<file path="config.mk">
export PLATFORM = ihp-sg13g2
export DESIGN_NAME = fetch_queue
export DESIGN_NICKNAME = d
export VERILOG_FILES = /design/src/rtl/fetch_queue_pkg.sv /design/src/rtl/fetch_queue_sync_fifo.sv /design/src/rtl/fetch_queue.sv
export SDC_FILE = /design/constraint.sdc
export NUM_CORES = 1
export LEC_CHECK = 0
export ABC_AREA = 1
export BUFFER_PORTS_ARGS = -buffer_cell sg13g2_buf_2
export CORE_UTILIZATION = 62
export CTS_CLUSTER_DIAMETER = 120
export CTS_CLUSTER_SIZE = 8
export DETAILED_ROUTE_END_ITERATION = 12
export PLACE_DENSITY = 0.82
export SYNTH_ARGS = -nofsm -noshare
export SYNTH_HDL_FRONTEND = slang
export SYNTH_HIERARCHICAL = 1
export SYNTH_SLANG_ARGS = --single-unit
</file>
<file path="constraint.sdc">
create_clock -name i_clk -period 4.4 [get_ports i_clk]
set_clock_uncertainty 0.1 [all_clocks]
set_input_delay 0.22 -clock i_clk [delete_from_list [all_inputs] [get_ports i_clk]]
set_output_delay 0.22 -clock i_clk [all_outputs]
set_load 0.01 [all_outputs]
</file>
<file path="src/rtl/fetch_queue_pkg.sv">
// Shared types and constants for the instruction-fetch front end.
package fetch_queue_pkg;

  localparam int ILEN = 32;

  // Also used by hart halt detection.
  localparam logic [ILEN-1:0] EBREAK = 32'h00100073;

  typedef struct packed {
    logic [ILEN-1:0] pc;
    logic [ILEN-1:0] inst;
    logic            trap;
  } fetch_entry_t;

endpackage

</file>
<file path="src/rtl/fetch_queue_sync_fifo.sv">
// In-order FIFO with synchronous flush; storage is not reset, only the pointers and count are.
module sync_fifo #(
  parameter int WIDTH = 8,
  parameter int DEPTH = 4
) (
  input  logic                       clk_i,
  input  logic                       rst_i,
  input  logic                       flush_i,
  input  logic                       push_i,
  input  logic [WIDTH-1:0]           wdata_i,
  input  logic                       pop_i,
  output logic [WIDTH-1:0]           rdata_o,
  output logic                       empty_o,
  output logic [$clog2(DEPTH+1)-1:0] count_o
);

  localparam int AW = (DEPTH > 1) ? $clog2(DEPTH) : 1;
  localparam int CW = $clog2(DEPTH+1);

  logic [WIDTH-1:0] mem_q [DEPTH];
  logic [AW-1:0]    rd_q, wr_q;
  logic [CW-1:0]    cnt_q, cnt_d;

  // Pointers wrap explicitly so non-power-of-two depths work.
  function automatic logic [AW-1:0] bump(input logic [AW-1:0] p);
    return (p == AW'(DEPTH-1)) ? '0 : p + AW'(1);
  endfunction

  always_comb begin
    cnt_d = cnt_q;
    case ({push_i, pop_i})
      2'b10:   cnt_d = cnt_q + CW'(1);
      2'b01:   cnt_d = cnt_q - CW'(1);
      default: cnt_d = cnt_q;
    endcase
  end

  always_ff @(posedge clk_i) begin
    if (rst_i || flush_i) begin
      rd_q  <= '0;
      wr_q  <= '0;
      cnt_q <= '0;
    end else begin
      if (push_i) wr_q <= bump(wr_q);
      if (pop_i)  rd_q <= bump(rd_q);
      cnt_q <= cnt_d;
    end
  end

  always_ff @(posedge clk_i) begin
    if (push_i && !flush_i) mem_q[wr_q] <= wdata_i;
  end

  assign rdata_o = mem_q[rd_q];
  assign empty_o = (cnt_q == '0);
  assign count_o = cnt_q;

endmodule

</file>
<file path="src/rtl/fetch_queue.sv">
// Instruction-fetch front end: issues sequential fetches to a variable-latency memory,
// buffers in-order responses, and handles redirects by flushing and dropping in-flight data.
module fetch_queue
  import fetch_queue_pkg::*;
#(
  parameter logic [31:0] RESET_ADDR      = 32'h0000_0000,
  parameter int          DEPTH           = 4,
  parameter int          MAX_OUTSTANDING = 2
) (
  input  logic                       i_clk,
  input  logic                       i_rst,
  output logic                       o_imem_req,
  output logic [31:0]                o_imem_addr,
  input  logic                       i_imem_ready,
  input  logic                       i_imem_valid,
  input  logic [31:0]                i_imem_rdata,
  output logic                       o_valid,
  input  logic                       i_ready,
  output logic [31:0]                o_inst,
  output logic [31:0]                o_pc,
  output logic                       o_trap,
  input  logic                       i_redirect,
  input  logic [31:0]                i_redirect_pc,
  output logic [$clog2(DEPTH+1)-1:0] o_count
);

  localparam int CW = $clog2(DEPTH+1);
  localparam int OW = $clog2(MAX_OUTSTANDING+1);
  localparam int SW = CW + 1;

  logic [ILEN-1:0] pc_q, pc_d, trap_pc_q, trap_pc_d;
  logic [OW-1:0]   out_q, out_d, drop_q, drop_d;
  logic            halted_q, halted_d, trap_pend_q, trap_pend_d;

  fetch_entry_t    head, push_entry;
  logic [CW-1:0]   count;
  logic            empty;
  logic [ILEN-1:0] tag_pc;
  logic            unused_tag_empty;
  logic [OW-1:0]   unused_tag_count;

  logic [SW-1:0]   credit;
  logic            req, accept, resp_v, keep, push, valid, pop, tag_pop;

  always_comb begin
    credit = SW'(count) + SW'(out_q);
    // Counting queued entries plus in-flight requests guarantees every response a slot.
    req    = !halted_q && !i_redirect && (out_q < OW'(MAX_OUTSTANDING)) && (credit < SW'(DEPTH));
    accept = req && i_imem_ready;
    resp_v = i_imem_valid && (out_q != '0);
    keep   = resp_v && (drop_q == '0) && !i_redirect;
    // A pending trap never coincides with a kept response: every response still owed is dropped.
    push   = keep || (trap_pend_q && !i_redirect);
    valid  = !empty && !i_redirect;
    pop    = valid && i_ready;
    tag_pop = resp_v && (drop_q == '0);

    push_entry.pc   = trap_pend_q ? trap_pc_q : tag_pc;
    push_entry.inst = trap_pend_q ? '0 : i_imem_rdata;
    push_entry.trap = trap_pend_q;
  end

  always_comb begin
    pc_d        = pc_q;
    out_d       = out_q;
    drop_d      = drop_q;
    halted_d    = halted_q;
    trap_pend_d = 1'b0;
    trap_pc_d   = trap_pc_q;
    if (accept) pc_d = pc_q + 32'd4;
    case ({accept, resp_v})
      2'b10:   out_d = out_q + OW'(1);
      2'b01:   out_d = out_q - OW'(1);
      default: out_d = out_q;
    endcase
    if (resp_v && (drop_q != '0)) drop_d = drop_q - OW'(1);
    if (i_redirect) begin
      // Everything still owed after this cycle's response is stale.
      drop_d = out_q - OW'(resp_v);
      if (i_redirect_pc[1:0] == 2'b00) begin
        pc_d     = i_redirect_pc;
        halted_d = 1'b0;
      end else begin
        halted_d    = 1'b1;
        trap_pend_d = 1'b1;
        trap_pc_d   = i_redirect_pc;
      end
    end
  end

  always_ff @(posedge i_clk) begin
    if (i_rst) begin
      pc_q        <= RESET_ADDR;
      out_q       <= '0;
      drop_q      <= '0;
      halted_q    <= 1'b0;
      trap_pend_q <= 1'b0;
    end else begin
      pc_q        <= pc_d;
      out_q       <= out_d;
      drop_q      <= drop_d;
      halted_q    <= halted_d;
      trap_pend_q <= trap_pend_d;
    end
  end

  always_ff @(posedge i_clk) begin
    trap_pc_q <= trap_pc_d;
  end

  sync_fifo #(.WIDTH($bits(fetch_entry_t)), .DEPTH(DEPTH)) u_entry_fifo (
    .clk_i   (i_clk),
    .rst_i   (i_rst),
    .flush_i (i_redirect),
    .push_i  (push),
    .wdata_i (push_entry),
    .pop_i   (pop),
    .rdata_o (head),
    .empty_o (empty),
    .count_o (count)
  );

  sync_fifo #(.WIDTH(ILEN), .DEPTH(MAX_OUTSTANDING)) u_tag_fifo (
    .clk_i   (i_clk),
    .rst_i   (i_rst),
    .flush_i (i_redirect),
    .push_i  (accept),
    .wdata_i (pc_q),
    .pop_i   (tag_pop),
    .rdata_o (tag_pc),
    .empty_o (unused_tag_empty),
    .count_o (unused_tag_count)
  );

  assign o_imem_req  = req && !i_rst;
  assign o_imem_addr = i_rst ? RESET_ADDR : pc_q;
  assign o_valid     = valid && !i_rst;
  assign o_pc        = i_rst ? '0 : head.pc;
  assign o_inst      = i_rst ? '0 : head.inst;
  assign o_trap      = head.trap && !i_rst;
  assign o_count     = i_rst ? '0 : count;

endmodule
</file>
==> impl_metrics.ini, run 1 <==
[global_routing]
grt_pass1_wl_mm = 103
grt_busiest_layer = Metal2
grt_use_metal2_pct = 27.2
gr-total-overflow = 0
grt.metal4_usage_pct = 0.0680
grt_pass1_vias = 15900
grt_use_metal3_pct = 17.5
antenna_found_initial = 0
gr-usage-all-layers_pct = 11.0
grt_max_degree = 9

[pwr]
power_w = 0.00913
p_leak_nw = 1170
power_density_nw_per_um2 = 213
ir_drop_mv = 5.42

[sta]
fin_crit_sh_pct = 76.4
fin_crit_ns = 3.36
worst_slew_pin_slew_ns = 0.465
tns_ns = 0
drv_fanout = 0
rsz0062_at_grt = no
maxSlewViolCount = 0
setup_violations = 0
slew_headroom_pct = 81.4
hold_violations = 0
max_freq_mhz = 298

[finish]
final_cell_mix = nand2_1, dfrbpq_1, tiehi
drive_above_1_share_pct = 8.89
fin_area_um2 = 42900
final_util_pct = 74.9
diodes = 0
areaGrowthSynthToFinish_pct = 19.3
fin_nets = 2901
final_common_cell = nand2_1

[run]
drv_cap = 0

[worst_setup_path]
crit_type = reg2reg
cp.arrival_ns = 3.47
worst_path_most_repeated_cell = nor3_2
critical-path-top-delay-family = simple AND/OR/NAND/NOR gates
path_max_fanout = 5
worst-path-buf-inv = 0
required_ns = 4.51
path_cells = nor2_1 > nand2_2 > nor2_2 > nand4_1 > nor3_2 > nand4_1 > nor3_2 > nand4_1 > nor3_2 > nand4_1 > nor3_2 > nand3_1 > nor3_2 > nand3_1 > nand2_1 > nand2_2 > nor2b_2 > nor2b_1
critPathSlowestCell = nand4_1
cpPeakStageDelay_ns = 0.32
startpoint_type = flip-flop
cp-end-kind = flip-flop

[outcome]
outcome = finished clean

[drt]
wl_per_cell_um = 22.9
wl_mm = 64.8
drc = 0
final_antenna_net_count = 0
dr.pass1.iters = 5
first_iter_violations = 812
num_vias = 15800
vias_per_cell = 5.57

[clock_tree]
cts-resized-gates = 0
clock-sinks = 404
cts_buffers = 60
htreeDepth = 3
tritoncts = built
clk_pin_slew_ns = 0.03
clockBufferDepth = 3
cts-root-buf = buf_8
insertion_delay_ns = 0.33

[placement]
dp_hpwl_mm = 49.7
gp_congestion = 0.508
place_area_um2 = 39600
port_buffers = 169

[logic_synthesis]
netlist_area_um2 = 35900
synth_area_per_cell_um2 = 17.0
synth_warnings = 5
netlist_instances = 2116

[floorplanning]
io_pins = 172
tap_cells = 0
fp.dieArea_um2 = 76000
die_y_um = 276
coreArea_um2 = 57300
rows = 63
die-width_um = 276
start_util_pct = 62.7

[min_path]
hp-class = in2reg
-- worst paths after layout --
check / cells after the start / startpoint / slack [ns] / endpoint
worst min-delay path: 4 / i_imem_valid / 0.07 / out_q[1]
worst min register to register: 2 / u_entry_fifo/mem_q[0][48] / 0.19 / u_entry_fifo/mem_q[0][48]
worst max register to register: 18 / u_entry_fifo/count_o[2] / 1.04 / pc_q[31]
worst max-delay path: 18 / u_entry_fifo/count_o[2] / 1.04 / pc_q[31]
-- area by class of cell --
type,instances,area (µm²)
clock inverters,1,10.9
fillers,2489,14400
inverters,143,791
clock buffers,65,2750
tie cells,408,2960
flip-flops and latches,404,19800
repair buffers,408,3580
multi-input cells,1406,13000
-- flip-flops by register name, indices dropped and copies added, names as in the netlist, 2 cells and up, named ones only --
name,flops
u_entry_fifo/mem_q,260
drop_q,2
u_entry_fifo/count_o,3
u_tag_fifo/mem_q,64
u_entry_fifo/rd_q,2
u_entry_fifo/wr_q,2
trap_pc_q,32
out_q,2
pc_q,30
-- repair_timing --
item,in CTS,in global routing
hold buffers,34,0
setup buffers,0,0
hold endpoints to repair,56,0
-- through the flow --
step                cells  hold WS, ns  worst slack, ns
floorplan            2520        0.166             1.62
global placement     2735        0.177             1.05
detailed placement   2735        0.181            0.909
CTS                  2835       0.0323             1.00
global route         2835       0.0448            0.619
finish               2835       0.0663             1.04
-- power by group --
group / total [W] / switching, W / internal [W]
clock network: 0.00303 / 0.00104 / 0.00199
registers: 0.00542 / 0.0000975 / 0.00532
logic: 0.000688 / 0.000370 / 0.000317
-- worst register-to-register path: cells and delay by family (launching register included) --
kind | cells | stage delay (ns)
flip-flops | 1 | 0.20
AND/OR/NAND/NOR | 18 | 2.94
-- per-layer routing --
layer | routed length, µm | up-vias
Metal4 | 1700 | 0
Metal2 | 34400 | 7099
Metal3 | 28700 | 337
Metal1 | - | 8361
Metal5 | 0 | -
No activity file was read; power rests on OpenSTA's default activity.
==> inputs of run 2 (changes only) <==
--- a/config.mk
+++ b/config.mk
@@ -5,13 +5,13 @@
 export SDC_FILE = /design/constraint.sdc
 export NUM_CORES = 1
 export LEC_CHECK = 0
-export ABC_AREA = 1
+export ABC_AREA = 0
 export BUFFER_PORTS_ARGS = -buffer_cell sg13g2_buf_2
-export CORE_UTILIZATION = 62
+export CORE_UTILIZATION = 53
 export CTS_CLUSTER_DIAMETER = 120
 export CTS_CLUSTER_SIZE = 8
 export DETAILED_ROUTE_END_ITERATION = 12
-export PLACE_DENSITY = 0.82
+export PLACE_DENSITY = 0.75
 export SYNTH_ARGS = -nofsm -noshare
 export SYNTH_HDL_FRONTEND = slang
 export SYNTH_HIERARCHICAL = 1
==> constraint.sdc (replaced) <==
create_clock -name i_clk -period 2.8 [get_ports i_clk]
set_clock_uncertainty 0.1 [all_clocks]
set_input_delay 0.14 -clock i_clk [delete_from_list [all_inputs] [get_ports i_clk]]
set_output_delay 0.14 -clock i_clk [all_outputs]
set_load 0.01 [all_outputs]
==> run 2 against run 1 <==
Effect of this change: total power grew 60%; routed wire length shrank 5.7%; final cell count shrank 26%; setup slack lost 0.51 ns; die area grew 12%; sequential power grew 58%; clock power grew 57%; synthesized area shrank 3.0%; first-iteration DRC count shrank 36%.
==> impl_metrics.ini, run 2 <==
[floorplanning]
fp.dieArea_um2 = 84900
die-width_um = 291
coreArea_um2 = 64800
io_pins = 172
tap_cells = 0
die_y_um = 291
rows = 67
start_util_pct = 53.8

[global_routing]
antenna_found_initial = 0
gr-total-overflow = 0
grt_pass1_wl_mm = 94.0
gr-usage-all-layers_pct = 9.30
grt_max_degree = 9
grt_pass1_vias = 13100

[finish]
final_util_pct = 65.9
fin_nets = 2153
areaGrowthSynthToFinish_pct = 22.4
drive_above_1_share_pct = 13.1
final_cell_mix = mux2_1, dfrbpq_1, tiehi
largest_register_ff_count = 260
fin_cells = 2087
nFillCells = 2891
fin_area_um2 = 42700
diodes = 0
largestRegisters = u_entry_fifo/mem_q: 260 flops, u_tag_fifo/mem_q: 64 flops, trap_pc_q: 32 flops
regMostFlops = u_entry_fifo/mem_q
final_common_cell = mux2_1

[sta]
drv_fanout = 0
hold_violations = 0
slew_headroom_pct = 70.1
fin_crit_ns = 2.27
tns_ns = 0
fin_crit_sh_pct = 81.1
rsz0062_at_grt = no
max_freq_mhz = 441
setup_violations = 0
worst_slew_pin_slew_ns = 0.750
maxSlewViolCount = 0

[worst_setup_path]
path_max_fanout = 8
startpoint_type = input pin
cp-end-kind = flip-flop
reg2reg_from = out_q[1]
crit_type = in2reg
rr_endpoint = u_entry_fifo/mem_q[2][26]
path_cells = dlygate4sd3_1 > buf_2 > o21ai_1 > nor3_1 > nor2_1 > nor2_1 > nand2b_2 > nor3_2 > buf_4 > buf_2 > mux2_1
cpPeakStageDelay_ns = 0.36
r2r_setup_slack_ns = 0.53
endpoint = u_entry_fifo/mem_q[2][26]
critPathSlowestCell = dlygate4sd3_1
rr_worst_depth = 9
required_ns = 2.91
critPathLaunch = i_imem_valid
worst-path-buf-inv = 4
critical-path-top-delay-family = simple AND/OR/NAND/NOR gates
crit_cells = 11
cp.arrival_ns = 2.38

[drt]
dr.pass1.iters = 5
wl_metal3_mm = 26.0
wl_mm = 61.1
first_iter_violations = 516
vias_per_cell = 5.66
drc = 0
num_vias = 11800
wl_metal2_mm = 34.0
wl_metal4_mm = 1.09
final_antenna_net_count = 0
wl_per_cell_um = 29.3

[clock_tree]
clockBufferDepth = 3
insertion_delay_ns = 0.33
htreeDepth = 3
postCtsSetupBuffers = 0
clk_pin_slew_ns = 0.03
tritoncts = built
cts-root-buf = buf_8
clock-sinks = 404
postCtsHoldBufs = 52
cts-resized-gates = 0
cts_buffers = 60

[placement]
dp_hpwl_mm = 46.6
place_inst = 1968
port_buffers = 169
gp_congestion = 0.493
place_area_um2 = 39000

[min_path]
hold_path_depth = 3
hp-class = in2reg

[logic_synthesis]
synth_warnings = 5
synth_area_per_cell_um2 = 25.5
netlist_area_um2 = 34900
netlist_instances = 1366

[pwr]
power_density_nw_per_um2 = 342
p_leak_nw = 1680
ir_drop_mv = 4.84
power_w = 0.0146

[outcome]
outcome = finished clean

[run]
drv_cap = 0
run 2: per-layer routing:
metal	vias to the layer above	GRT usage (%)	share of wire, %
Metal5	-	0	0.034
Metal4	2	0.111	1.8
Metal3	163	14.6	43
Metal2	5321	23.4	56
Metal1	6326	-	-
run 2: cell type report:
| type | count | area, µm² | area share (%) |
|---|---|---|---|
| Sequential cell | 404 | 19800 | 46.4 |
| Multi-Input combinational cell | 842 | 13700 | 32.0 |
| Tie cell | 410 | 2980 | 6.97 |
| Clock inverter | 1 | 10.9 | 0.0255 |
| Clock buffer | 65 | 2750 | 6.45 |
| Inverter | 12 | 70.8 | 0.166 |
| Timing Repair Buffer | 353 | 3410 | 8.00 |
run 2: where the power goes:
part	internal, W	total (W)	switching (W)
clock network	0.00312	0.00477	0.00165
logic	0.000748	0.00123	0.000484
registers	0.00840	0.00858	0.000173
total	0.0123	0.0146	0.00231
run 2: worst register-to-register path, delay by kind of cell, from the launching register on:
family	cells	stage delay, ns
multiplexers	1	0.20
flip-flops	1	0.23
AO/OA/AOI/OAI	1	0.15
buffers and inverters	2	0.44
AND/OR/NAND/NOR	5	1.02
run 2: worst min path at each step:
stage	start	slack [ns]	endpoint
2_1_floorplan	i_redirect	0.1	flip-flop
3_3_place_gp	u_entry_fifo/mem_q[2][12]	0.21	u_entry_fifo/mem_q[2][12]
3_5_place_dp	u_entry_fifo/mem_q[3][27]	0.21	u_entry_fifo/mem_q[3][27]
4_1_cts	i_imem_rdata[19]	0.003	u_entry_fifo/mem_q[3][20]
5_1_grt	i_imem_rdata[6]	0.004	u_entry_fifo/mem_q[0][7]
6_report	i_imem_rdata[6]	0.03	u_entry_fifo/mem_q[0][7]
run 2: stage by stage:
stage / setup WS, ns / hold slack [ns]
after floorplan: 1.15 / 0.0979
after global placement: 0.607 / 0.208
after detailed placement: 0.553 / 0.210
after CTS: 0.540 / 0.00253
after global routing: 0.396 / 0.00385
final: 0.530 / 0.0302
==> inputs of run 3 (changes only) <==
--- a/config.mk
+++ b/config.mk
@@ -7,11 +7,11 @@
 export LEC_CHECK = 0
 export ABC_AREA = 0
 export BUFFER_PORTS_ARGS = -buffer_cell sg13g2_buf_2
-export CORE_UTILIZATION = 53
+export CORE_UTILIZATION = 59
 export CTS_CLUSTER_DIAMETER = 120
 export CTS_CLUSTER_SIZE = 8
 export DETAILED_ROUTE_END_ITERATION = 12
-export PLACE_DENSITY = 0.75
+export PLACE_DENSITY = 0.79
 export SYNTH_ARGS = -nofsm -noshare
 export SYNTH_HDL_FRONTEND = slang
 export SYNTH_HIERARCHICAL = 1
==> constraint.sdc (replaced) <==
create_clock -name i_clk -period 2.2 [get_ports i_clk]
set_clock_uncertainty 0.1 [all_clocks]
set_input_delay 0.11 -clock i_clk [delete_from_list [all_inputs] [get_ports i_clk]]
set_output_delay 0.11 -clock i_clk [all_outputs]
set_load 0.01 [all_outputs]
==> run 3 against run 2 <==
Effect of this change: sequential power increased by 27%; non-clock buffer count increased by 25; largest cell class unchanged; register-to-register slack lost 0.32 ns; critical endpoint is now u_entry_fifo/mem_q[0][3]; total power increased by 28%.
==> impl_metrics.ini, run 3 (synthesis results as in run 2) <==
[floorplanning]
die_y_um = 278
rows = 63
die-width_um = 278
fp.dieArea_um2 = 77300
tap_cells = 0
coreArea_um2 = 57700
io_pins = 172
start_util_pct = 60.4

[global_routing]
gr-total-overflow = 0
grt_pass1_vias = 13300
antenna_found_initial = 0
grt_pass1_wl_mm = 98.0
gr-usage-all-layers_pct = 10.8
grt_max_degree = 9

[finish]
final_cell_mix = mux2_1, dfrbpq_1, tiehi
regMostFlops = u_entry_fifo/mem_q
areaGrowthSynthToFinish_pct = 23.4
largest_register_ff_count = 260
fin_cells = 2112
drive_above_1_share_pct = 13.2
largestRegisters = u_entry_fifo/mem_q: 260 flops, u_tag_fifo/mem_q: 64 flops, trap_pc_q: 32 flops
diodes = 0
fin_nets = 2178
final_common_cell = mux2_1
nFillCells = 2228

[sta]
rsz0062_at_grt = no
fin_crit_ns = 1.99
slew_headroom_pct = 80.9
maxSlewViolCount = 0
worst_slew_pin_slew_ns = 0.479
hold_violations = 0
tns_ns = 0
fin_crit_sh_pct = 90.2
max_freq_mhz = 504
drv_fanout = 0
setup_violations = 0

[clock_tree]
clockBufferDepth = 3
postCtsHoldBufs = 65
insertion_delay_ns = 0.34
cts-root-buf = buf_8
postCtsSetupBuffers = 0
cts-resized-gates = 0
cts_buffers = 60
htreeDepth = 3
clk_pin_slew_ns = 0.03
clock-sinks = 404
tritoncts = built

[placement]
port_buffers = 169
gp_congestion = 0.499
dp_hpwl_mm = 47.7
place_inst = 1981

[drt]
top_layer = Metal4
wl_per_cell_um = 30.2
drc = 0
final_antenna_net_count = 0
wl_metal3_mm = 26.9
wl_metal4_mm = 1.22
first_iter_violations = 545
vias_per_cell = 5.75
wl_mm = 63.7
dr.pass1.iters = 4
num_vias = 12200
wl_metal2_mm = 35.6

[pwr]
power_density_nw_per_um2 = 433
ir_drop_mv = 5.11
p_leak_nw = 1250

[worst_setup_path]
required_ns = 2.32
path_max_fanout = 8
cp-end-kind = flip-flop
r2r_setup_slack_ns = 0.21
cpPeakStageDelay_ns = 0.29
cp.arrival_ns = 2.10
critPathSlowestCell = buf_1
startpoint_type = flip-flop
crit_type = reg2reg
worst_path_most_repeated_cell = nor2_1
path_cells = o21ai_1 > nor3_1 > nor2_1 > nor2_1 > nand2b_2 > nor3_2 > buf_2 > buf_1 > mux2_1

[run]
drv_cap = 0

[outcome]
outcome = finished clean

[min_path]
hp-class = in2reg
[run 3: cell types whose count changed in the layout (fill, tap and decap cells not counted), sizes merged]
cell         previous run  this run
buf                   365       378
dlygate4sd3            53        65
[run 3: routing by layer]
layer	track usage, %	up-vias
Metal4	0.195	0
Metal3	16.3	171
Metal1	-	6366
Metal2	27.7	5613
Metal5	0	-
[run 3: cell type report]
type,count,area (µm²),share of cell area (%)
clock buffers,65,2750,6.40
inverters,12,70.8,0.165
multi-input cells,842,13700,31.8
tie cells,410,2980,6.92
repair buffers,378,3740,8.70
flip-flops and latches,404,19800,46.0
clock inverters,1,10.9,0.0253
[run 3: path summary, 6_finish.rpt]
kind / from / end / depth (start not counted)
max: out_q[0] / u_entry_fifo/mem_q[0][3] / 9
min: i_rst / pc_q[3] / 4
max reg2reg: out_q[0] / u_entry_fifo/mem_q[0][3] / 9
min reg2reg: u_entry_fifo/mem_q[2][63] / u_entry_fifo/mem_q[2][63] / 1
[run 3: per-stage QoR]
stage          setup WS, ns  total power [W]  hold slack [ns]  cell area, µm²  utilization, %
3_5_place_dp          0.258           0.0125            0.209           39200            67.9
3_3_place_gp          0.328           0.0125            0.208           39200            67.9
4_1_cts               0.224           0.0186           0.0307           43000            74.5
5_1_grt              0.0588           0.0191           0.0348           43000            74.5
2_1_floorplan         0.552           0.0120           0.0679           37800               -
6_report              0.215           0.0186           0.0553           43000            74.5
[run 3: power by group]
part	internal, W	total, W	switching (W)
registers	0.0107	0.0109	0.000222
logic	0.000966	0.00163	0.000665
clock network	0.00397	0.00607	0.00210
total	0.0156	0.0186	0.00298
[run 3: worst max-delay path, delay by kind of cell, from the launching register on]
kind / cells / cell delay, ns
multiplexers: 1 / 0.24
flip-flops: 1 / 0.24
AO/OA/AOI/OAI: 1 / 0.18
AND/OR/NAND/NOR: 5 / 0.63
buffers and inverters: 2 / 0.48
